The PDK used here is IHP SG13G2 with a modified .lib file: the timing, capacitance and power values were changed, while the .lef, .gds and wire RC files are unchanged. All results below are for the modified .lib, and differ from what the original PDK gives.

[src/rtl/io_map_pkg.sv]
// Shared IO-map constants and FSM state type for the switch/LED block.
// Bit indices cover the optional SWITCH_IRQ_EN interrupt-enable field.
package io_map_pkg;

  localparam logic [3:0] IO_SW_DATA   = 4'h0;
  localparam logic [3:0] IO_SW_STATUS = 4'h4;
  localparam logic [3:0] IO_LED       = 4'h8;
  localparam logic [3:0] IO_SW_CTRL   = 4'hC;

  localparam int unsigned ST_VALID    = 0;
  localparam int unsigned ST_OVERRUN  = 1;
  localparam int unsigned ST_STABLE   = 2;
  localparam int unsigned ST_IRQ_EN   = 3;
  localparam int unsigned ST_CASE_LSB = 8;

  localparam int unsigned CTRL_CLR_VALID   = 0;
  localparam int unsigned CTRL_CLR_OVERRUN = 1;
  localparam int unsigned CTRL_IRQ_EN      = 2;

  localparam int unsigned SW_WIDTH  = 24;
  localparam int unsigned BUS_WIDTH = 32;

  typedef enum logic [1:0] {
    IDLE    = 2'd0,
    CAPTURE = 2'd1,
    HELD    = 2'd2
  } sw_state_t;

endpackage

[src/rtl/switch_debouncer.sv]
// Two-flop synchronizer for all switches plus a stability counter on the
// enter bit; emits the debounced level and single-cycle edge strobes.
module switch_debouncer
  import io_map_pkg::*;
#(
  parameter int unsigned DEBOUNCE_CYCLES = 20,
  parameter int unsigned ENTER_BIT       = 20
) (
  input  logic                clock,
  input  logic                reset,
  input  logic [SW_WIDTH-1:0] i_sw_raw,
  output logic [SW_WIDTH-1:0] o_sw_s,
  output logic                o_stable,
  output logic                o_rise_c,
  output logic                o_fall_c
);

  localparam int unsigned CNT_W = (DEBOUNCE_CYCLES > 1) ? $clog2(DEBOUNCE_CYCLES) : 1;
  localparam logic [CNT_W-1:0] CNT_LAST = CNT_W'(DEBOUNCE_CYCLES - 1);

  logic [SW_WIDTH-1:0] r_sync1;
  logic [SW_WIDTH-1:0] r_sync2;
  logic [CNT_W-1:0]    r_cnt;
  logic                r_stable;
  logic                w_mismatch;
  logic                w_toggle;

  assign w_mismatch = r_sync2[ENTER_BIT] ^ r_stable;
  assign w_toggle   = w_mismatch && (r_cnt == CNT_LAST);

  // The counter only advances while the synchronized bit disagrees with the
  // accepted level; any agreement restarts the stability window.
  always_ff @(posedge clock or posedge reset) begin
    if (reset) begin
      r_sync1  <= '0;
      r_sync2  <= '0;
      r_cnt    <= '0;
      r_stable <= 1'b0;
    end else begin
      r_sync1 <= i_sw_raw;
      r_sync2 <= r_sync1;
      if (w_toggle) begin
        r_stable <= ~r_stable;
        r_cnt    <= '0;
      end else if (w_mismatch) begin
        r_cnt <= r_cnt + CNT_W'(1);
      end else begin
        r_cnt <= '0;
      end
    end
  end

  assign o_sw_s   = r_sync2;
  assign o_stable = r_stable;
  assign o_rise_c = w_toggle & ~r_stable;
  assign o_fall_c = w_toggle &  r_stable;

endmodule

[src/rtl/switch_input_controller.sv]
// Memory-mapped switch entry and LED register block for the CPU IO bus.
// Optional macro SWITCH_IRQ_EN adds the irq output and CTRL/STATUS irq_en bit.
module switch_input_controller
  import io_map_pkg::*;
#(
  parameter int unsigned DEBOUNCE_CYCLES = 20,
  parameter int unsigned ENTER_BIT       = 20,
  parameter int unsigned DATA_WIDTH      = 16,
  parameter int unsigned CASE_LSB        = 21
) (
  input  logic                 clock,
  input  logic                 reset,
  input  logic [SW_WIDTH-1:0]  switches_in,
  input  logic                 io_sel,
  input  logic [3:0]           io_offset,
  input  logic                 io_read,
  input  logic                 io_write,
  input  logic [BUS_WIDTH-1:0] write_data,
  output logic [BUS_WIDTH-1:0] read_data,
`ifdef SWITCH_IRQ_EN
  output logic                 irq,
`endif
  output logic [SW_WIDTH-1:0]  lights_out
);

  logic [SW_WIDTH-1:0]   w_sw_s;
  logic                  w_stable;
  logic                  w_rise_c;
  logic                  w_fall_c;

  sw_state_t             r_state;
  sw_state_t             w_state_nxt;
  logic                  w_capture;

  logic [DATA_WIDTH-1:0] r_data;
  logic [2:0]            r_case;
  logic                  r_valid;
  logic                  r_overrun;
  logic [SW_WIDTH-1:0]   r_lights;
  logic                  w_irq_en;

  logic                  w_rd;
  logic                  w_wr;
  logic                  w_rd_data;
  logic                  w_wr_led;
  logic                  w_wr_ctrl;
  logic                  w_clr_valid;
  logic                  w_clr_ovr;
  logic [BUS_WIDTH-1:0]  w_status;
  logic [BUS_WIDTH-1:0]  w_rd_mux;
  logic                  w_unused;

  switch_debouncer #(
    .DEBOUNCE_CYCLES (DEBOUNCE_CYCLES),
    .ENTER_BIT       (ENTER_BIT)
  ) u_debouncer (
    .clock    (clock),
    .reset    (reset),
    .i_sw_raw (switches_in),
    .o_sw_s   (w_sw_s),
    .o_stable (w_stable),
    .o_rise_c (w_rise_c),
    .o_fall_c (w_fall_c)
  );

  always_ff @(posedge clock or posedge reset) begin
    if (reset) begin
      r_state <= IDLE;
    end else begin
      r_state <= w_state_nxt;
    end
  end

  // Leaving HELD also on a low level guards against a release landing in CAPTURE.
  always_comb begin
    w_state_nxt = r_state;
    case (r_state)
      IDLE:    if (w_rise_c) w_state_nxt = CAPTURE;
      CAPTURE: w_state_nxt = HELD;
      HELD:    if (w_fall_c || !w_stable) w_state_nxt = IDLE;
      default: w_state_nxt = IDLE;
    endcase
  end

  always_comb begin
    w_capture = 1'b0;
    if (r_state == CAPTURE) w_capture = 1'b1;
  end

  assign w_rd      = io_sel & io_read;
  assign w_wr      = io_sel & io_write;
  assign w_rd_data = w_rd && (io_offset == IO_SW_DATA);
  assign w_wr_led  = w_wr && (io_offset == IO_LED);
  assign w_wr_ctrl = w_wr && (io_offset == IO_SW_CTRL);

  assign w_clr_valid = w_rd_data | (w_wr_ctrl & write_data[CTRL_CLR_VALID]);
  assign w_clr_ovr   = w_wr_ctrl & write_data[CTRL_CLR_OVERRUN];

  // A capture always wins over a clear of valid; overrun only when the
  // previous operand is still unread after this cycle's clears.
  always_ff @(posedge clock or posedge reset) begin
    if (reset) begin
      r_data    <= '0;
      r_case    <= '0;
      r_valid   <= 1'b0;
      r_overrun <= 1'b0;
      r_lights  <= '0;
    end else begin
      if (w_capture) begin
        r_data <= w_sw_s[DATA_WIDTH-1:0];
        r_case <= w_sw_s[CASE_LSB+2:CASE_LSB];
      end
      if (w_capture) begin
        r_valid <= 1'b1;
      end else if (w_clr_valid) begin
        r_valid <= 1'b0;
      end
      if (w_capture && r_valid && !w_clr_valid) begin
        r_overrun <= 1'b1;
      end else if (w_clr_ovr) begin
        r_overrun <= 1'b0;
      end
      if (w_wr_led) begin
        r_lights <= write_data[SW_WIDTH-1:0];
      end
    end
  end

`ifdef SWITCH_IRQ_EN
  logic r_irq_en;

  always_ff @(posedge clock or posedge reset) begin
    if (reset) begin
      r_irq_en <= 1'b0;
    end else if (w_wr_ctrl) begin
      r_irq_en <= write_data[CTRL_IRQ_EN];
    end
  end

  assign w_irq_en = r_irq_en;
  assign irq      = r_valid & r_irq_en;
`else
  assign w_irq_en = 1'b0;
`endif

  always_comb begin
    w_status                        = '0;
    w_status[ST_VALID]              = r_valid;
    w_status[ST_OVERRUN]            = r_overrun;
    w_status[ST_STABLE]             = w_stable;
    w_status[ST_IRQ_EN]             = w_irq_en;
    w_status[ST_CASE_LSB +: 3]      = r_case;
  end

  always_comb begin
    w_rd_mux = '0;
    if (w_rd && !reset) begin
      case (io_offset)
        IO_SW_DATA:   w_rd_mux = BUS_WIDTH'(r_data);
        IO_SW_STATUS: w_rd_mux = w_status;
        IO_LED:       w_rd_mux = BUS_WIDTH'(r_lights);
        default:      w_rd_mux = '0;
      endcase
    end
  end

  assign read_data  = w_rd_mux;
  assign lights_out = r_lights;

  assign w_unused = ^{write_data[BUS_WIDTH-1:SW_WIDTH], w_sw_s};

endmodule

[config.mk]
export PLATFORM = ihp-sg13g2
export DESIGN_NAME = switch_input_controller
export DESIGN_NICKNAME = d
export VERILOG_FILES = /design/src/rtl/io_map_pkg.sv /design/src/rtl/switch_debouncer.sv /design/src/rtl/switch_input_controller.sv
export SDC_FILE = /design/constraint.sdc
export NUM_CORES = 1
export LEC_CHECK = 0
export BUFFER_PORTS_ARGS = -buffer_cell sg13g2_buf_4
export CORE_ASPECT_RATIO = 1.75
export CORE_MARGIN = 22
export CORE_UTILIZATION = 35
export CTS_BUF_LIST = sg13g2_buf_4 sg13g2_buf_8 sg13g2_buf_16
export DETAILED_ROUTE_END_ITERATION = 7
export LIB_FILES = /design/modified/sg13g2_stdcell_typ_1p20V_25C.lib
export PLACE_DENSITY_LB_ADDON = 0.05
export SKIP_LAST_GASP = 1
export SYNTH_ARGS = -nofsm -noshare
export SYNTH_HDL_FRONTEND = slang
export SYNTH_HIERARCHICAL = 1
export SYNTH_SLANG_ARGS = --single-unit
[constraint.sdc]
create_clock -name clock -period 3.7 [get_ports clock]
set_clock_uncertainty 0.1 [all_clocks]
set_input_delay 0.555 -clock clock [delete_from_list [all_inputs] [get_ports clock]]
set_output_delay 0.555 -clock clock [all_outputs]
set_load 0.005 [all_outputs]
[ihp-sg13g2_excerpts/config.mk]
# From ihp-sg13g2/config.mk (excerpt)
# A value set with ?= is a default, which the design's own settings replace.
export DONT_USE_CELLS += \
sg13g2_lgcp_1 \
sg13g2_sighold \
sg13g2_slgcp_1 \
sg13g2_dfrbp_2
export MIN_ROUTING_LAYER    ?= Metal2
export MAX_ROUTING_LAYER    ?= Metal5
[ihp-sg13g2_excerpts/tech.lef]
# From ihp-sg13g2/lef/sg13g2_tech.lef (excerpt)
LAYER Metal2
  TYPE ROUTING ;
  DIRECTION VERTICAL ;
  PITCH 0.48 ;
  WIDTH 0.20 ;
END Metal2
LAYER Metal3
  TYPE ROUTING ;
  DIRECTION HORIZONTAL ;
  PITCH 0.42 ;
  WIDTH 0.20 ;
END Metal3
LAYER Metal4
  TYPE ROUTING ;
  DIRECTION VERTICAL ;
  PITCH 0.48 ;
  WIDTH 0.20 ;
END Metal4
LAYER Metal5
  TYPE ROUTING ;
  DIRECTION HORIZONTAL ;
  PITCH 0.42 ;
  WIDTH 0.20 ;
END Metal5
# From ihp-sg13g2/lef/sg13g2_stdcell.lef (excerpt)
SITE CoreSite
  CLASS CORE ;
  SIZE 0.48 BY 3.78 ;
END CoreSite
[ihp-sg13g2_excerpts/setRC.tcl]
# From ihp-sg13g2/setRC.tcl (excerpt)
# kohm/um and pF/um, for estimates until the routed wires are extracted.
set_layer_rc -layer Metal2 -resistance 2.53519E-03 -capacitance 1.69121E-04
set_layer_rc -layer Metal3 -resistance 1.54329E-03 -capacitance 1.82832E-04
set_layer_rc -layer Metal4 -resistance 6.31424E-04 -capacitance 1.66454E-04
set_layer_rc -layer Metal5 -resistance 6.84051E-04 -capacitance 8.57431E-05
set_wire_rc -signal -resistance 2.07259E-03 -capacitance 1.73072E-04
set_wire_rc -clock -resistance 2.48603E-03 -capacitance 1.44812E-04
[ihp-sg13g2_excerpts/modified/cells.lib]
/* Modified .lib (not the original IHP SG13G2 values) */
/* Excerpt of the modified library that the flow read. It holds, for a selection of cell families,
   the type with the most total area after synthesis of run 1. Some cells of the worst setup path
   after layout of run 1 are included. Some of that path's arcs have their delay table, with only
   the index points near the path's slews and loads. Where several tables fit an arc's edges, the
   slowest sets its delay; tables that set no delay on this path are left out. Further tables are
   examples, with their first few index points only. Other cells, attributes and tables are omitted.
   */
/* /design/modified/sg13g2_stdcell_typ_1p20V_25C.lib (modified) */
library (sg13g2_stdcell_typ_1p20V_25C) {
  delay_model : table_lookup;
  capacitive_load_unit (1,pf);
  leakage_power_unit : "1pW";
  time_unit : "1ns";
  voltage_unit : "1V";
  nom_voltage : 1.2;
  power_lut_template (POWER_7x7ds1) {
    variable_1 : input_transition_time;
    variable_2 : total_output_net_capacitance;
  }
  lu_table_template (TIMING_DELAY_7x7ds1) {
    variable_1 : input_net_transition;
    variable_2 : total_output_net_capacitance;
  }
  power_lut_template (passive_POWER_7x1ds1) {
    variable_1 : input_transition_time;
  }
  cell (sg13g2_a22oi_1) {
    area : 10.8486;
    cell_leakage_power : 191.634;
    pin (Y) {
      direction : "output";
      function : "!((A1*A2)+(B1*B2))";
      max_capacitance : 0.3;
      timing () {
        related_pin : "A2";
        timing_sense : negative_unate;
        timing_type : combinational;
        when : "(A1 * B1)";
        cell_fall (TIMING_DELAY_7x7ds1) {
          index_1 ("0.174, 0.3294");
          index_2 ("0.001, 0.0234");
          values ( \
            "0.152628, 0.32855", \
            "0.197824, 0.411725" \
          );
        }
      }
      internal_power () {
        related_pin : "B2";
        rise_power (POWER_7x7ds1) {
          index_1 ("0.0186, 0.0966");
          index_2 ("0.001, 0.0234");
          values ( \
            "0.00546492, 0.00598096", \
            "0.00490568, 0.00550343" \
          );
        }
      }
    }
    pin (A1) {
      direction : "input";
      capacitance : 0.00270014;
      rise_capacitance : 0.0026801;
      fall_capacitance : 0.00272019;
    }
    pin (A2) {
      direction : "input";
      capacitance : 0.00269325;
      rise_capacitance : 0.00273794;
      fall_capacitance : 0.00264857;
    }
    pin (B1) {
      direction : "input";
      capacitance : 0.00264295;
      rise_capacitance : 0.00276229;
      fall_capacitance : 0.00252361;
    }
    pin (B2) {
      direction : "input";
      capacitance : 0.00262339;
      rise_capacitance : 0.00267855;
      fall_capacitance : 0.00256824;
    }
  }
  cell (sg13g2_and2_1) {
    area : 9.072;
    cell_leakage_power : 166.508;
    pin (X) {
      direction : "output";
      function : "(A*B)";
      max_capacitance : 0.3;
      timing () {
        related_pin : "A";
        timing_sense : positive_unate;
        timing_type : combinational;
        cell_rise (TIMING_DELAY_7x7ds1) {
          index_1 ("0.0186, 0.0966");
          index_2 ("0.001, 0.0234");
          values ( \
            "0.0735902, 0.149941", \
            "0.109321, 0.186752" \
          );
        }
      }
    }
    pin (A) {
      direction : "input";
      capacitance : 0.00246628;
      rise_capacitance : 0.00246804;
      fall_capacitance : 0.00246452;
    }
    pin (B) {
      direction : "input";
      capacitance : 0.00246004;
      rise_capacitance : 0.00251181;
      fall_capacitance : 0.00240826;
    }
  }
  cell (sg13g2_buf_16) {
    area : 45.36;
    cell_leakage_power : 2091.94;
    pin (X) {
      direction : "output";
      function : "A";
      max_capacitance : 4.8;
    }
    pin (A) {
      direction : "input";
      capacitance : 0.0180729;
      rise_capacitance : 0.0183759;
      fall_capacitance : 0.0177698;
    }
  }
  cell (sg13g2_buf_4) {
    area : 14.5152;
    pin (X) {
      direction : "output";
      function : "A";
      max_capacitance : 1.2;
      timing () {
        related_pin : "A";
        timing_sense : positive_unate;
        timing_type : combinational;
        cell_rise (TIMING_DELAY_7x7ds1) {
          index_1 ("0.0966, 0.174");
          index_2 ("0.001, 0.0936, 0.156");
          values ( \
            "0.230752, 0.388176, 0.477951", \
            "0.291241, 0.453735, 0.543164" \
          );
        }
      }
    }
    pin (A) {
      direction : "input";
      capacitance : 0.00392428;
      rise_capacitance : 0.00409075;
      fall_capacitance : 0.00375782;
    }
  }
  cell (sg13g2_dfrbpq_1) {
    area : 48.9888;
    cell_leakage_power : 1066.98;
    pin (Q) {
      direction : "output";
      function : "IQ";
      max_capacitance : 0.3;
      timing () {
        related_pin : "CLK";
        timing_sense : non_unate;
        timing_type : rising_edge;
        cell_rise (TIMING_DELAY_7x7ds1) {
          index_1 ("0.0186, 0.0966");
          index_2 ("0.001, 0.0234");
          values ( \
            "0.228216, 0.323472", \
            "0.283069, 0.379165" \
          );
        }
      }
    }
    pin (CLK) {
      direction : "input";
      capacitance : 0.00310204;
      rise_capacitance : 0.00332567;
      fall_capacitance : 0.00284114;
      internal_power () {
        rise_power (passive_POWER_7x1ds1) {
          index_1 ("0.0186, 0.0966, 0.174");
          values ( \
            "0.0196633, 0.0189757, 0.0190227" \
          );
        }
      }
    }
    pin (D) {
      direction : "input";
      capacitance : 0.00158997;
      rise_capacitance : 0.00157867;
      fall_capacitance : 0.00160129;
    }
    pin (RESET_B) {
      direction : "input";
      capacitance : 0.00569706;
      rise_capacitance : 0.00570818;
      fall_capacitance : 0.00568779;
    }
    ff (IQ,IQN) {
      clear : "RESET_B'";
      clocked_on : "CLK";
      next_state : "D";
    }
  }
  cell (sg13g2_inv_1) {
    area : 5.4432;
    cell_leakage_power : 80.0141;
    pin (Y) {
      direction : "output";
      function : "!(A)";
      max_capacitance : 0.3;
      timing () {
        related_pin : "A";
        timing_sense : negative_unate;
        timing_type : combinational;
        cell_rise (TIMING_DELAY_7x7ds1) {
          index_1 ("0.0186, 0.0966, 0.174");
          index_2 ("0.001, 0.0234");
          values ( \
            "0.0357826, 0.147721", \
            "0.0693101, 0.221639", \
            "0.0860592, 0.280192" \
          );
        }
      }
    }
    pin (A) {
      direction : "input";
      capacitance : 0.00278143;
      rise_capacitance : 0.00283162;
      fall_capacitance : 0.00273124;
    }
  }
  cell (sg13g2_mux2_1) {
    area : 18.144;
    cell_leakage_power : 635.555;
    pin (X) {
      direction : "output";
      function : "(!S*A0)+(S*A1)";
      max_capacitance : 0.3;
      timing () {
        related_pin : "A0";
        timing_sense : positive_unate;
        timing_type : combinational;
        cell_rise (TIMING_DELAY_7x7ds1) {
          index_1 ("0.0186, 0.0966");
          index_2 ("0.001, 0.0234");
          values ( \
            "0.0909821, 0.172309", \
            "0.13188, 0.213591" \
          );
        }
      }
      internal_power () {
        related_pin : "S";
        rise_power (POWER_7x7ds1) {
          index_1 ("0.0186, 0.0966");
          index_2 ("0.001, 0.0234");
          values ( \
            "0.0108014, 0.0112543", \
            "0.0106927, 0.0111226" \
          );
        }
      }
    }
    pin (A0) {
      direction : "input";
      capacitance : 0.00308641;
      rise_capacitance : 0.00313354;
      fall_capacitance : 0.00303927;
    }
    pin (A1) {
      direction : "input";
      capacitance : 0.00320192;
      rise_capacitance : 0.00324886;
      fall_capacitance : 0.00315498;
    }
    pin (S) {
      direction : "input";
      capacitance : 0.00560584;
      rise_capacitance : 0.00565721;
      fall_capacitance : 0.00555447;
    }
  }
  cell (sg13g2_nand2b_1) {
    area : 9.072;
    cell_leakage_power : 212.22;
    pin (Y) {
      direction : "output";
      function : "!(!A_N*B)";
      max_capacitance : 0.3;
      timing () {
        related_pin : "A_N";
        timing_sense : positive_unate;
        timing_type : combinational;
        cell_rise (TIMING_DELAY_7x7ds1) {
          index_1 ("0.0186, 0.0966");
          index_2 ("0.001, 0.0234, 0.039");
          values ( \
            "0.0588616, 0.132846, 0.182025", \
            "0.0965484, 0.171178, 0.220568" \
          );
        }
      }
    }
    pin (A_N) {
      direction : "input";
      capacitance : 0.00230945;
      rise_capacitance : 0.00234026;
      fall_capacitance : 0.00227863;
    }
    pin (B) {
      direction : "input";
      capacitance : 0.00311613;
      rise_capacitance : 0.00323802;
      fall_capacitance : 0.00299425;
    }
  }
  cell (sg13g2_nor2_1) {
    area : 7.2576;
    cell_leakage_power : 131.019;
    pin (Y) {
      direction : "output";
      function : "!(A+B)";
      max_capacitance : 0.3;
      timing () {
        related_pin : "B";
        timing_sense : negative_unate;
        timing_type : combinational;
        cell_rise (TIMING_DELAY_7x7ds1) {
          index_1 ("0.0966, 0.174");
          index_2 ("0.001, 0.0234, 0.039");
          values ( \
            "0.0682324, 0.23773, 0.343256", \
            "0.0826888, 0.276645, 0.383677" \
          );
        }
      }
    }
    pin (A) {
      direction : "input";
      capacitance : 0.00337515;
      rise_capacitance : 0.00334352;
      fall_capacitance : 0.00340679;
    }
    pin (B) {
      direction : "input";
      capacitance : 0.00324016;
      rise_capacitance : 0.00332197;
      fall_capacitance : 0.00315833;
    }
  }
  cell (sg13g2_nor4_1) {
    area : 10.8864;
    pin (Y) {
      direction : "output";
      function : "!(A+B+C+D)";
      max_capacitance : 0.3;
      timing () {
        related_pin : "A";
        timing_sense : negative_unate;
        timing_type : combinational;
        cell_rise (TIMING_DELAY_7x7ds1) {
          index_1 ("0.0186, 0.0966, 0.174");
          index_2 ("0.0234, 0.039");
          values ( \
            "0.447644, 0.662185", \
            "0.478147, 0.693231", \
            "0.500739, 0.716248" \
          );
        }
      }
    }
    pin (A) {
      direction : "input";
      capacitance : 0.00331529;
      rise_capacitance : 0.00327716;
      fall_capacitance : 0.00335341;
    }
    pin (B) {
      direction : "input";
      capacitance : 0.00333333;
      rise_capacitance : 0.0033232;
      fall_capacitance : 0.00334345;
    }
    pin (C) {
      direction : "input";
      capacitance : 0.00329929;
      rise_capacitance : 0.00331465;
      fall_capacitance : 0.00328391;
    }
    pin (D) {
      direction : "input";
      capacitance : 0.00314417;
      rise_capacitance : 0.00324615;
      fall_capacitance : 0.00304221;
    }
  }
  cell (sg13g2_o21ai_1) {
    area : 9.072;
    cell_leakage_power : 174.763;
    pin (Y) {
      direction : "output";
      function : "!((A1+A2)*B1)";
      max_capacitance : 0.3;
      timing () {
        related_pin : "A1";
        timing_sense : negative_unate;
        timing_type : combinational;
        cell_rise (TIMING_DELAY_7x7ds1) {
          index_1 ("0.0186, 0.0966, 0.174");
          index_2 ("0.001, 0.0234");
          values ( \
            "0.102936, 0.344386", \
            "0.146836, 0.394289", \
            "0.175381, 0.436998" \
          );
        }
      }
    }
    pin (A1) {
      direction : "input";
      capacitance : 0.00337155;
      rise_capacitance : 0.00346418;
      fall_capacitance : 0.00327892;
    }
    pin (A2) {
      direction : "input";
      capacitance : 0.0033406;
      rise_capacitance : 0.00352754;
      fall_capacitance : 0.00315366;
    }
    pin (B1) {
      direction : "input";
      capacitance : 0.00320963;
      rise_capacitance : 0.00329962;
      fall_capacitance : 0.00311964;
    }
  }
  cell (sg13g2_tielo) {
    area : 7.2576;
    cell_leakage_power : 142.885;
    pin (L_LO) {
      direction : "output";
      function : "0";
    }
  }
  cell (sg13g2_xnor2_1) {
    area : 14.5152;
    cell_leakage_power : 268.778;
    pin (Y) {
      direction : "output";
      function : "!(A^B)";
      max_capacitance : 0.3;
      timing () {
        related_pin : "A";
        timing_sense : non_unate;
        timing_type : combinational;
        cell_rise (TIMING_DELAY_7x7ds1) {
          index_1 ("0.0186, 0.0966");
          index_2 ("0.001, 0.0234");
          values ( \
            "0.1126, 0.385879", \
            "0.169611, 0.452467" \
          );
        }
      }
    }
    pin (A) {
      direction : "input";
      capacitance : 0.00449743;
      rise_capacitance : 0.00452398;
      fall_capacitance : 0.00447088;
    }
    pin (B) {
      direction : "input";
      capacitance : 0.00407065;
      rise_capacitance : 0.00408769;
      fall_capacitance : 0.00405361;
    }
  }
}
The following results are with the modified .lib, not the original.
### Word-level counts from Yosys, hierarchy flattened

Index checks and enable logic that the tools add are counted.

* bitwise gates (word level): 9
* reduce and logical (&&, ||, !) cells: 16
* eq/ne operators: 8
* muxes and demuxes: 12
* $add $sub $neg: 1

Operators with widths (number)
* $pmux 24 s3: 1
* $mux 24: 1
* $mux 5: 2
* $eq 4x4->1 const B: 2
* $logic_and 1x1->1: 7
* $and 1x1->1: 6
* $pmux 2 s3: 1
* $add 5x1->5 const B: 1
* $eq 5x5->1 const B: 1
* $mux 1: 5
* $eq 4x3->1 const B: 1
* $logic_not 4->1: 1
* $mux 2: 2
* $reduce_bool 2->1: 2
* $logic_not 1->1: 3
* $eq 2x1->1 const B: 1
* $eq 2x2->1 const B: 1
* $logic_not 2->1: 1
* $ne 2x1->1 const B: 1
* $ne 2x2->1 const B: 1
* $reduce_and 2->1: 1
* $logic_or 1x1->1: 1
* $not 1->1: 1
* $or 1x1->1: 1
* $xor 1x1->1: 1

* word-level logic and storage cells: 56
* bits of input ports: 65
* flip-flop bits (word level): 101
* output and inout port bits: 56

### Longest topological paths before layout

Gate-level depths: netlist of run 1.

* depth after elaboration: 7
* mapped depth: 6
* mapped depth without buffers: 5

### By module

Netlist of run 1, hierarchy kept.

Modules (own cells, without submodules)
* switch_input_controller: area each 4049.1 µm², cells each 181, times used 1, sequential area each 2302.5 µm²
* switch_debouncer: area each 2908.5 µm², cells each 80, times used 1, sequential area each 2645.4 µm²

### Worst setup path before layout of run 1

No wires, ideal clock.

* path type: input -> output
* start: input port io_offset[2]
* end: output port read_data[11]
* data required time: 3.045 ns
* arrival: 1.634 ns
* stages: 5
* buffers on the path: 2
* path slack: 1.411 ns
* cells stage by stage: buf_8 nor4_2 buf_2 a22oi_1 nor2_1

* longest elaborated chain between the ends: 3
* elaborated cells on any way between the ends: 5
* those cells by class: eq/ne: 2; mux: 2; reduce/logical: 1

Ends and longest elaborated chain
* from (decl): line switch_input_controller.sv:15 `input logic [3:0] io_offset,`
* $eq 4x4->1 (tied with other cells): line switch_input_controller.sv:158 `case (io_offset)`
* $pmux 24 s3 (*): line switch_input_controller.sv:158
* $mux 24 (*): line switch_input_controller.sv:157 `if (w_rd && !reset) begin`
* to (decl): line switch_input_controller.sv:19 `output logic [BUS_WIDTH-1:0] read_data,`

Mark *: on every way between the ends. The rest lies on a longest branch, timed or not.

### Final worst setup path of run 1

* start: input port io_offset[3]
* end: output port read_data[5]

Same word-level chain as after synthesis.

### Use of the excerpt's cells after synthesis of run 1

Instances and area
* dfrbpq_1: number 101, area 4947.9 µm²
* mux2_1: number 49, area 889.1 µm²
* a22oi_1: number 16, area 173.6 µm²
* nor2_1: number 20, area 145.2 µm²
* and2_1: number 10, area 90.7 µm²
* buf_16: number 2, area 90.7 µm²
* nand2b_1: number 8, area 72.6 µm²
* xnor2_1: number 3, area 43.5 µm²
* inv_1: number 6, area 32.7 µm²
* o21ai_1: number 3, area 27.2 µm²
* nor4_1: number 1, area 10.9 µm²
* tielo: number 1, area 7.3 µm²
* other types (15): number 41, area 426.4 µm²
* all cells: number 261, area 6957.6 µm²

### Cell delays on the worst setup path of the routed design of run 1

Loads are pin plus wire capacitance. Wire resistance can move a delay away from a plain table lookup.

* path type: input -> output
* input arrival: 0.5550 ns

Arcs
* buf_4: pins A -> X, edges fall -> fall, wire delay to the input 0.0001 ns, slew at the input 0.0002 ns, output load 0.0225 pF, cell delay 0.1404 ns
* nor4_1: pins A -> Y, edges fall -> rise, wire delay to the input 0.0003 ns, slew at the input 0.0623 ns, output load 0.0252 pF, cell delay 0.4892 ns
* buf_1: pins A -> X, edges rise -> rise, wire delay to the input 0.0006 ns, slew at the input 0.5394 ns, output load 0.0336 pF, cell delay 0.5374 ns
* a22oi_1: pins A2 -> Y, edges rise -> fall, wire delay to the input 0.0002 ns, slew at the input 0.2978 ns, output load 0.0054 pF, cell delay 0.2296 ns
* nor2_1: pins B -> Y, edges fall -> rise, wire delay to the input 0.0000 ns, slew at the input 0.1406 ns, output load 0.0077 pF, cell delay 0.1313 ns
* buf_4: pins A -> X, edges rise -> rise, wire delay to the input 0.0001 ns, slew at the input 0.1224 ns, output load 0.0132 pF, cell delay 0.2719 ns

* arrival: 2.3564 ns
* data required time: 3.0450 ns
* path slack: 0.6886 ns

The following results are with the modified .lib, not the original.
==> impl_summary.log, run 1 <==
[metrics] run status: finished, violations left
[metrics] violated checks: fanout limit
[metrics] overflow left after global routing: 0
[metrics] commonest cells after routing, fill and taps aside: 100 x sg13g2_buf_4, 93 x sg13g2_dfrbpq_1, 49 x sg13g2_mux2_1, 31 x sg13g2_dlygate4sd3_1, 24 x sg13g2_buf_1
[metrics] clk root buf: sg13g2_buf_8
[metrics] Worst VDD drop: a little over 4 mV
[metrics] start-to-end type of the worst setup path: input port to output pin
[metrics] net switching power: 396 uW
[metrics] tap cell count: 0
[metrics] clock period minus worst slack: 3.01 ns
[metrics] Die Area: roughly 33000 um^2
[metrics] final worst-path cycle share: 81.4%
[metrics] Max-slew headroom: 78.5%
[metrics] Horiz. Die Dim: 148 um
[metrics] num rows: between 40 and 50
[metrics] number of hold-slack violations in the final timing report: 0
[metrics] slew at the pin closest to its max-slew limit: 0.539 ns
[metrics] Sw Ratio: 9.12%
[metrics] Critical Path RT: 3.04 ns
[metrics] Final Routed Wirelength: between 10000 and 15000 um
[metrics] Metal3 wire len: approximately 5700 um
[metrics] setup repair after global routing missed its margin: false
[metrics] crit start category: input port
[metrics] via count: 2217
[metrics] arrival time of data at the critical path endpoint: ~2.4 ns
[metrics] part of the total power dissipated in sequential elements: 59.0%
[metrics] Post-Syn Area: 6570 um^2
[metrics] max-fanout violation count: 1
[metrics] routed length on Metal4: 21 um
[metrics] detailed placement HPWL: 9470 um
[metrics] Clock Power Share: 35.0%
[metrics] initial antenna violation count: 0
[metrics] Internal Power: around 3900 uW
[metrics] standby leakage power: 1.51 uW
[metrics] relative contribution of combinational cells to total power: under 10%
[metrics] chip height: 225 um
[metrics] endpoint class of the critical path: output pin
[metrics] wire per inst: 28.5 um
[metrics] synthesis warning total: 4
[metrics] maximum fanout count along the critical path: 8
[metrics] First-pass DRT Iterations: 4
[metrics] number of input and output port buffers inserted: 100
[metrics] nets: 482
[metrics] share of cells above drive strength 1: 28.9%
[metrics] type of the worst min-delay path: input port to flop
[metrics] number of maximum-capacitance constraint violations: 0
[metrics] Max Clk Rate: 332 MHz
[metrics] weighted congestion reported at the end of routability-driven placement: roughly 0.54
[metrics] largest net degree at the start of global routing: 17
[metrics] maximum buffer depth of the clock tree: 2
[metrics] synthesized instance count: approximately 250
[metrics] area growth from synthesis to layout: 41.8%
[metrics] overall global routing resource usage: 5.02%
[metrics] WL Metal2: 6200 um
[metrics] clock tree from TritonCTS: built
[metrics] vias per inst: 5.30
[metrics] post-route total power: 4340 uW
[metrics] per-instance average area after synthesis: 26.0 um^2
[metrics] DRT iter0 DRCs: 45
[metrics] Clock H-tree levels: 4
[metrics] Clock Pin Slew Worst Setup and Hold Paths: 0.08 ns
[metrics] Sink Count: 93
[metrics] setup slack on the worst flop-to-flop path: between 1.5 and 2 ns
[metrics] I/O pins: around 120
[metrics] number of max-slew violations in the final report: 0
[metrics] total CTS buffers: 17
[metrics] first-pass GRT wire length: 17500 um
[metrics] CTS-repair resized insts: 0
[metrics] Final setup viols: 0
[metrics] insertion delay to the later sink of the worst-skew pair: 0.70 ns
[metrics] number of nets with antenna violations after routing: 0
[metrics] remaining design rule violation count: 0
[metrics] commonest non-fill, non-tap cell in the layout: sg13g2_buf_4
[metrics] setup TNS after final layout: 0 ns
[metrics] starting density of the core: between 30% and 40%
[metrics] core region area: between 15000 and 20000 um^2
[metrics] Antenna Diode Count: 0
[metrics] vias in the first global route: 2413
[metrics] Pwr per Cell Area: 466 nW/um^2
==> worst max-delay path: stages <==
cell and delay [ns]:
sg13g2_buf_4 0.14, sg13g2_nor4_1 0.49, sg13g2_buf_1 0.54, sg13g2_a22oi_1 0.23, sg13g2_nor2_1 0.13, sg13g2_buf_4 0.27
==> final timing paths <==
path | from | endpoint | cells past startpoint
worst max-delay path | io_offset[3] | read_data[5] | 6
worst min-delay path | write_data[9] | lights_out[9] | 2
worst max register to register | r_state[0] | r_data[15] | 3
worst min register to register | u_debouncer/r_sync1[22] | u_debouncer/o_sw_s[22] | 0
max in group asynchronous | reset | lights_out[11] | 4
min in group asynchronous | reset | u_debouncer/o_sw_s[1] | 2
==> area by class of cell <==
cell class / instances / area, um^2
Fill cell: 973 / 9020
Sequential cell: 93 / 4560
Timing Repair Buffer: 157 / 2180
Multi-Input combinational cell: 134 / 1720
Clock buffer: 17 / 749
Tie cell: 8 / 58.1
Inverter: 6 / 32.7
Clock inverter: 3 / 16.3
==> layer usage <==
metal	vias up	track usage (%)	part of all wire (%)
Metal5	-	0	0
Metal2	954	11.9	52
Metal1	1261	-	-
Metal3	2	8.50	48
Metal4	0	0	0.18
==> sequential cells by signal (all words and copies together) (netlist names) <==
| name | cells |
|---|---|
| u_debouncer/o_stable | 1 |
| u_debouncer/o_sw_s | 20 |
| r_data | 16 |
| u_debouncer/r_cnt | 5 |
| r_case | 3 |
| r_state | 2 |
| r_overrun | 1 |
| r_valid | 1 |
| u_debouncer/r_sync1 | 20 |
| lights_out | 24 |
==> per-stage QoR <==
step | area (um^2) | util, % | hold slack [ns] | cells | setup WS, ns
2_1_floorplan | 6620 | - | 0.172 | 260 | 1.02
3_3_place_gp | 8040 | 43.8 | 0.174 | 367 | 0.760
3_5_place_dp | 8040 | 43.8 | 0.174 | 367 | 0.684
4_1_cts | 9130 | 49.8 | 0.00518 | 407 | 0.670
5_1_grt | 9310 | 50.8 | 0.00201 | 418 | 0.487
6_report | 9310 | 50.8 | 0.0416 | 418 | 0.689
==> what timing repair did <==
action / 4_1_cts / 5_1_grt
hold buffers: 20 / 11
setup buffers: 0 / 0
hold endpoints to repair: 20 / 11
==> power groups by stage <==
stage          clock network, uW  logic, uW  registers [uW]
2_1_floorplan                  0       63.3            2610
3_3_place_gp                   0        224            2610
3_5_place_dp                   0        225            2610
4_1_cts                     1550        248            2560
5_1_grt                     1590        272            2560
6_report                    1520        257            2560
No activity file was read; power rests on OpenSTA's default activity.
==> run 2, diff against run 1 <==
Clock period 3.7 ns to 3.15 ns, I/O delays scaled along.
The following results are with the modified .lib, not the original.
==> run 2 against run 1 <==
  * Critical endpoint is now read_data[6]
  * Core utilization rose by 1.5 points
  * Flip-flop and latch count did not move
  * Global-route usage rose by 0.27 points
  * The flow still finishes with violations (fanout limit)
  * Non-clock buffer count rose by 13
  * Die area did not move
  * Largest cell class unchanged
  * Clock-buffer cell count did not move
==> impl_summary.log, run 2 (synthesis gave the netlist of run 1 again) <==
[metrics] via count: 2327 (+5.0%)
[metrics] DRT iter0 DRCs: 126 (+180%)
[metrics] tap cell count: 0 (unchanged)
[metrics] num rows: 47 (unchanged)
[metrics] first-pass GRT wire length: 18500 um (+5.6%)
[metrics] vias per inst: 5.40 (+1.8%)
[metrics] capture instance of the worst register-to-register path: r_data[0]
[metrics] cell depth of the worst min-delay path: 4 (+2)
[metrics] core region area: 18300 um^2 (unchanged)
[metrics] weighted congestion reported at the end of routability-driven placement: 0.543 (+1.0%)
[metrics] setup repair after global routing missed its margin: false
[metrics] clk root buf: sg13g2_buf_8
[metrics] Crit-path slowest cell: sg13g2_buf_1
[metrics] type of the worst min-delay path: input port to flop
[metrics] Clock H-tree levels: 4 (unchanged)
[metrics] largest net degree at the start of global routing: 17 (unchanged)
[metrics] setup TNS after final layout: 0 ns (unchanged)
[metrics] run status: finished, violations left
[metrics] fraction of the core area covered by cells at the end of the flow: 52.3% (+1.5 points)
[metrics] Post CTS Setup Buffer Count: 0 (unchanged)
[metrics] Antenna Diode Count: 0 (unchanged)
[metrics] First-pass DRT Iterations: 4 (unchanged)
[metrics] longest individual stage delay on the worst path: 0.52 ns (-0.02 ns)
[metrics] starting density of the core: 35.8% (unchanged)
[metrics] clock tree from TritonCTS: built
[metrics] vias in the first global route: 2543 (+5.4%)
[metrics] Final Routed Wirelength: 12300 um (+3.4%)
[metrics] CTS-repair resized insts: 0 (unchanged)
[metrics] number of input and output port buffers inserted: 100 (unchanged)
[metrics] arrival time of data at the critical path endpoint: 2.25 ns (-0.11 ns)
[metrics] start-to-end type of the worst setup path: input port to output pin
[metrics] hold-fix buffer count after cts: 44 (+120%)
[metrics] insertion delay to the later sink of the worst-skew pair: 0.70 ns (about the same)
[metrics] commonest non-fill, non-tap cell in the layout: sg13g2_buf_4
[metrics] standby leakage power: 1.48 uW (-2.1%)
[metrics] clock period minus worst slack: 2.82 ns
[metrics] slew at the pin closest to its max-slew limit: 0.560 ns (+0.0206 ns)
[metrics] Max-slew headroom: 77.7% (-0.82 points)
[metrics] commonest cells after routing, fill and taps aside: 100 x sg13g2_buf_4, 93 x sg13g2_dfrbpq_1, 49 x sg13g2_mux2_1, 44 x sg13g2_dlygate4sd3_1, 20 x sg13g2_nor2_1
[metrics] critical path cell sequence: buf_4 > inv_1 > nor4_2 > buf_1 > a22oi_1 > nor2_1 > buf_4
[metrics] post-route worst hold slack: 0.0896 ns (+0.0481 ns)
[metrics] worst reg-to-reg path cell count: 3 (unchanged)
[metrics] number of hold-slack violations in the final timing report: 0 (unchanged)
[metrics] end point of the worst hold path: r_valid
[metrics] Clock Pin Slew Worst Setup and Hold Paths: 0.08 ns (about the same)
[metrics] Pwr per Cell Area: 535 nW/um^2 (+15%)
[metrics] share of cells above drive strength 1: 29.9% (+0.98 points)
[metrics] worst flop-to-flop path startpoint: r_state[0]
[metrics] Horiz. Die Dim: 148 um (unchanged)
[metrics] total CTS buffers: 17 (unchanged)
[metrics] Max Clk Rate: 354 MHz
[metrics] Setup Slack @ Placement: 0.348 ns (-0.336 ns)
[metrics] number of maximum-capacitance constraint violations: 0 (unchanged)
[metrics] final setup slack of the worst path: 0.325 ns (-0.364 ns)
[metrics] Sink Count: 93 (unchanged)
[metrics] overall global routing resource usage: 5.29% (+0.27 points)
[metrics] overflow left after global routing: 0 (unchanged)
[metrics] remaining design rule violation count: 0 (unchanged)
[metrics] initial antenna violation count: 0 (unchanged)
[metrics] I/O pins: 121 (unchanged)
[metrics] maximum fanout count along the critical path: 8 (unchanged)
[metrics] origin of the worst min-delay path: io_read
[metrics] Post-Layout Inst Area: 9580 um^2 (+2.9%)
[metrics] detailed placement HPWL: 9540 um (+0.69%)
[metrics] maximum buffer depth of the clock tree: 2 (unchanged)
[metrics] crit start category: input port
[metrics] area growth from synthesis to layout: 45.9%
[metrics] number of max-slew violations in the final report: 0 (unchanged)
[metrics] placed inst area: 8100 um^2 (+0.72%)
[metrics] max reg flops: 24 (unchanged)
[metrics] max-fanout violation count: 1 (unchanged)
[metrics] Final setup viols: 0 (unchanged)
[metrics] number of nets with antenna violations after routing: 0 (unchanged)
[metrics] violated checks: fanout limit
[metrics] endpoint class of the critical path: output pin
[metrics] Die Area: 33200 um^2 (unchanged)
[metrics] chip height: 225 um (unchanged)
[metrics] wire per inst: 28.6 um (+0.27%)
[metrics] nets: 495 (+2.7%)
[metrics] Critical Path RT: 2.58 ns (-0.46 ns)
[metrics] cell repeated most along the worst path: sg13g2_buf_4
[metrics] setup slack on the worst flop-to-flop path: 1.28 ns (-0.49 ns)
[metrics] final worst-path cycle share: 89.7%
[metrics] Worst VDD drop: 4.69 mV (+13%)
run 2: cell count changes in the layout (fill, tap and decap cells not counted):
cell	before	now
sg13g2_buf_1	24	16
sg13g2_buf_2	0	5
sg13g2_buf_8	3	6
sg13g2_dlygate4sd3_1	31	44
run 2: worst max-delay path: cells and delay by family:
kind	cells	cell delay, ns
and+or+nand+nor	2	0.54
AOI/OAI and AO/OA	1	0.19
buffers and inverters	4	1.05
run 2: worst max-delay path by stage:
stage / start / end / slack [ns] / depth (start not counted)
2_1_floorplan: reset / lights_out[0] / 0.55 / 1
3_3_place_gp: io_offset[3] / read_data[13] / 0.38 / 6
3_5_place_dp: io_offset[3] / read_data[5] / 0.35 / 6
4_1_cts: io_offset[3] / read_data[5] / 0.31 / 6
5_1_grt: io_offset[3] / read_data[11] / 0.18 / 6
6_report: io_offset[3] / read_data[6] / 0.33 / 7
run 2: power by group:
part           switching (uW)  internal (uW)  total (uW)
Clock                     363           1430        1790
Sequential               37.7           2970        3010
Combinational            69.8            257         327
run 2: cell type report:
cell class | count | area [um^2]
clock buffer | 17 | 749
clock inverter | 3 | 16.3
fill | 964 | 8750
inverter | 6 | 32.7
multi-input combinational | 134 | 1720
sequential | 93 | 4560
tie | 8 | 58.1
timing repair buffer | 170 | 2450
run 2: through the flow:
stage	total power [uW]	std cells
floorplan	3140	260
global placement	3340	367
detailed placement	3340	367
CTS	5160	431
global route	5220	431
finish	5120	431
run 2: metal layers:
metal,routed length [um],vias to the layer above,GRT usage (%)
Metal5,0,-,0
Metal4,93,0,0
Metal3,5680,19,8.52
Metal2,6550,1012,13.2
Metal1,-,1296,-
==> run 3, diff against run 2 <==
Settings changed: ABC_AREA set to 1, CORE_UTILIZATION 35 to 53, GPL_TIMING_DRIVEN set to 0.
The following results are with the modified .lib, not the original.
==> run 3 against run 2 <==
  * The run still ends with fanout limit unresolved
  * Global-route usage up 2.8 points
  * Core utilization rose by 26 points
  * Non-clock buffer count grew 29
  * First-iteration DRC count down 1.6%
  * Largest power group unchanged
  * Cell area grew 7.8%
  * Area after synthesis increased by 6.9%
  * Sequential power hardly changed
  * Flip-flop and latch count unchanged
  * Sequential share of layout area is 3.5 points lower
  * Cell count increased by 34%
  * Register-to-register slack worse by 0.65 ns
  * Maximum frequency down 6.1%
==> impl_summary.log, run 3 <==
[metrics] total area of multi-input combinational cells: 2040 um^2 (+19%)
[metrics] placed cell count: 511 (+39%)
[metrics] Sw Ratio: 9.46% (+0.28 points)
[metrics] max reg flops: 24 (unchanged)
[metrics] cell repeated most along the worst path: sg13g2_buf_4
[metrics] largest net degree at the start of global routing: 17 (unchanged)
[metrics] Final setup viols: 0 (unchanged)
[metrics] clock tree from TritonCTS: built
[metrics] Clock H-tree levels: 4 (unchanged)
[metrics] Horiz. Die Dim: 131 um (-11%)
[metrics] final instance count without filler cells: 579 (+34%)
[metrics] Sink Count: 93 (unchanged)
[metrics] commonest cells after routing, fill and taps aside: 104 x sg13g2_buf_4, 96 x sg13g2_nand2_1, 93 x sg13g2_dfrbpq_1, 44 x sg13g2_dlygate4sd3_1, 40 x sg13g2_nor2_1
[metrics] weighted congestion reported at the end of routability-driven placement: 0.572 (+5.4%)
[metrics] standby leakage power: 0.572 uW (-61%)
[metrics] DRT iter0 DRCs: 124 (-1.6%)
[metrics] number of input and output port buffers inserted: 99 (-1.0%)
[metrics] worst path bufs/invs: 7 (+3)
[metrics] core region area: 13100 um^2 (-28%)
[metrics] nets: 643 (+30%)
[metrics] vias per inst: 5.38 (-0.35%)
[metrics] synthesis warning total: 4 (unchanged)
[metrics] Worst path depth: 9 (+2)
[metrics] Clock Power Share: 34.7% (-0.2 points)
[metrics] Die Area: 25700 um^2 (-23%)
[metrics] slew at the pin closest to its max-slew limit: 0.540 ns (-0.0196 ns)
[metrics] relative contribution of combinational cells to total power: 6.8% (+0.4 points)
[metrics] synthesized instance count: 375 (+48%)
[metrics] setup repair after global routing missed its margin: false
[metrics] setup slack on the worst flop-to-flop path: 0.63 ns (-0.65 ns)
[metrics] detailed placement HPWL: 11000 um (+16%)
[metrics] tap cell count: 0 (unchanged)
[metrics] overflow left after global routing: 0 (unchanged)
[metrics] net switching power: 485 uW (+3.1%)
[metrics] fraction of the core area covered by cells at the end of the flow: 78.6% (+26 points)
[metrics] overall global routing resource usage: 8.07% (+2.8 points)
[metrics] max-fanout violation count: 1 (unchanged)
[metrics] number of hold-slack violations in the final timing report: 0 (unchanged)
[metrics] I/O pins: 121 (unchanged)
[metrics] critical path cell sequence: buf_8 > buf_4 > nand3_1 > buf_4 > buf_4 > buf_2 > buf_4 > nor3_1 > buf_4
[metrics] cell family contributing the most delay on the critical path: buffers and inverters
[metrics] remaining design rule violation count: 0 (unchanged)
[metrics] worst reg-to-reg path cell count: 6 (+3)
[metrics] type of the worst min-delay path: input port to flop
[metrics] Clock Pin Slew Worst Setup and Hold Paths: 0.07 ns (about the same)
[metrics] number of maximum-capacitance constraint violations: 0 (unchanged)
[metrics] final worst-path cycle share: 95.5% (+5.9 points)
[metrics] number of filler instances in the final layout: 487 (-49%)
[metrics] start-to-end type of the worst setup path: input port to output pin
[metrics] violated checks: fanout limit
[metrics] share of cells above drive strength 1: 24.7% (-5.2 points)
[metrics] part of the total power dissipated in sequential elements: 58.5% (-0.2 points)
[metrics] maximum buffer depth of the clock tree: 2 (unchanged)
[metrics] maximum fanout count along the critical path: 8 (unchanged)
[metrics] Post-Syn Area: 7020 um^2 (+6.9%)
[metrics] initial antenna violation count: 0 (unchanged)
[metrics] cell depth of the worst min-delay path: 6 (+2)
[metrics] number of max-slew violations in the final report: 0 (unchanged)
[metrics] Worst VDD drop: 5.78 mV (+23%)
[metrics] register area: 4560 um^2 (unchanged)
[metrics] post-route worst hold slack: 0.156 ns (+0.0660 ns)
[metrics] first-pass GRT wire length: 22300 um (+20%)
[metrics] Crit-path slowest cell: sg13g2_buf_4
[metrics] clk root buf: sg13g2_buf_8
[metrics] insertion delay to the later sink of the worst-skew pair: 0.69 ns (about the same)
[metrics] Max Clk Rate: 332 MHz (-6.1%)
[metrics] Final Routed Wirelength: 14800 um (+20%)
[metrics] crit start category: input port
[metrics] number of nets with antenna violations after routing: 0 (unchanged)
[metrics] Internal Power: 4640 uW (-0.18%)
[metrics] per-instance average area after synthesis: 18.7 um^2 (-28%)
[metrics] via count: 3115 (+34%)
[metrics] num rows: 40 (-15%)
[metrics] run status: finished, violations left
[metrics] arrival time of data at the critical path endpoint: 2.44 ns (+0.19 ns)
[metrics] starting density of the core: 53.5% (+18 points)
[metrics] commonest non-fill, non-tap cell in the layout: sg13g2_buf_4
[metrics] total CTS buffers: 17 (unchanged)
[metrics] vias in the first global route: 3114 (+22%)
[metrics] clock period minus worst slack: 3.01 ns (+0.184 ns)
[metrics] Critical Path RT: 2.58 ns (about the same)
[metrics] Antenna Diode Count: 0 (unchanged)
[metrics] Pwr per Cell Area: 496 nW/um^2 (-7.2%)
[metrics] area growth from synthesis to layout: 47.1%
[metrics] wire per inst: 25.6 um (-11%)
[metrics] Max-slew headroom: 78.4% (+0.78 points)
[metrics] First-pass DRT Iterations: 4 (unchanged)
[metrics] chip height: 196 um (-13%)
[metrics] endpoint class of the critical path: output pin
[metrics] longest individual stage delay on the worst path: 0.31 ns (-0.21 ns)
run 3: repair_timing:
| action | CTS | global route |
|---|---|---|
| gates resized for setup | 11 | 5 |
| endpoints found under the setup margin | 23 | 14 |
| hold buffers | 44 | 0 |
| setup buffers | 0 | 5 |
| hold endpoints to repair | 44 | 0 |
run 3: metal layers:
| metal | wire length [um] | share of wire (%) | GRT usage (%) |
|---|---|---|---|
| Metal5 | 25 | 0.17 | 0 |
| Metal4 | 579 | 3.9 | 0.0725 |
| Metal3 | 5680 | 38 | 11.2 |
| Metal2 | 8530 | 58 | 22.5 |
run 3: final timing paths:
| path | startpoint | end |
|---|---|---|
| max in group asynchronous | reset | u_debouncer/r_sync1[22] |
| hold reg to reg | u_debouncer/r_sync1[9] | u_debouncer/o_sw_s[9] |
| hold / removal | io_write | r_overrun |
| setup / recovery | io_offset[3] | read_data[18] |
| setup reg to reg | r_state[1] | r_data[9] |
| min in group asynchronous | reset | lights_out[16] |
run 3: power by group through the flow:
stage	sequential [uW]	clock, uW	combinational [uW]
floorplan	3060	0	88.2
global placement	3070	0	267
detailed placement	3060	0	282
CTS	3000	1800	343
global route	3010	1850	372
finish	3000	1780	350
run 3: final cells by class:
type | instances | share of cell area (%)
tie | 8 | 0.562
clock buffer | 17 | 7.25
clock inverter | 3 | 0.158
inverter | 25 | 1.53
timing repair buffer | 177 | 24.0
multi-input combinational | 234 | 19.8
buffer | 22 | 2.62
sequential | 93 | 44.1
run 3: worst min-delay path: cells and delay by family:
kind / cells / cell delay (ns)
buffers and inverters: 1 / 0.12
and+or+nand+nor: 5 / 0.27
run 3: stage by stage:
step	cell area (um^2)	setup slack (ns)	TNS, ns	total power (uW)
after floorplan	7070	0.338	0	3150
after CTS	10200	0.00664	0	5140
after global placement	8510	-0.727	-13.43	3330
after global routing	10300	0.000651	0	5230
after detailed placement	8730	-1.02	-15.58	3340
final	10300	0.141	0	5130
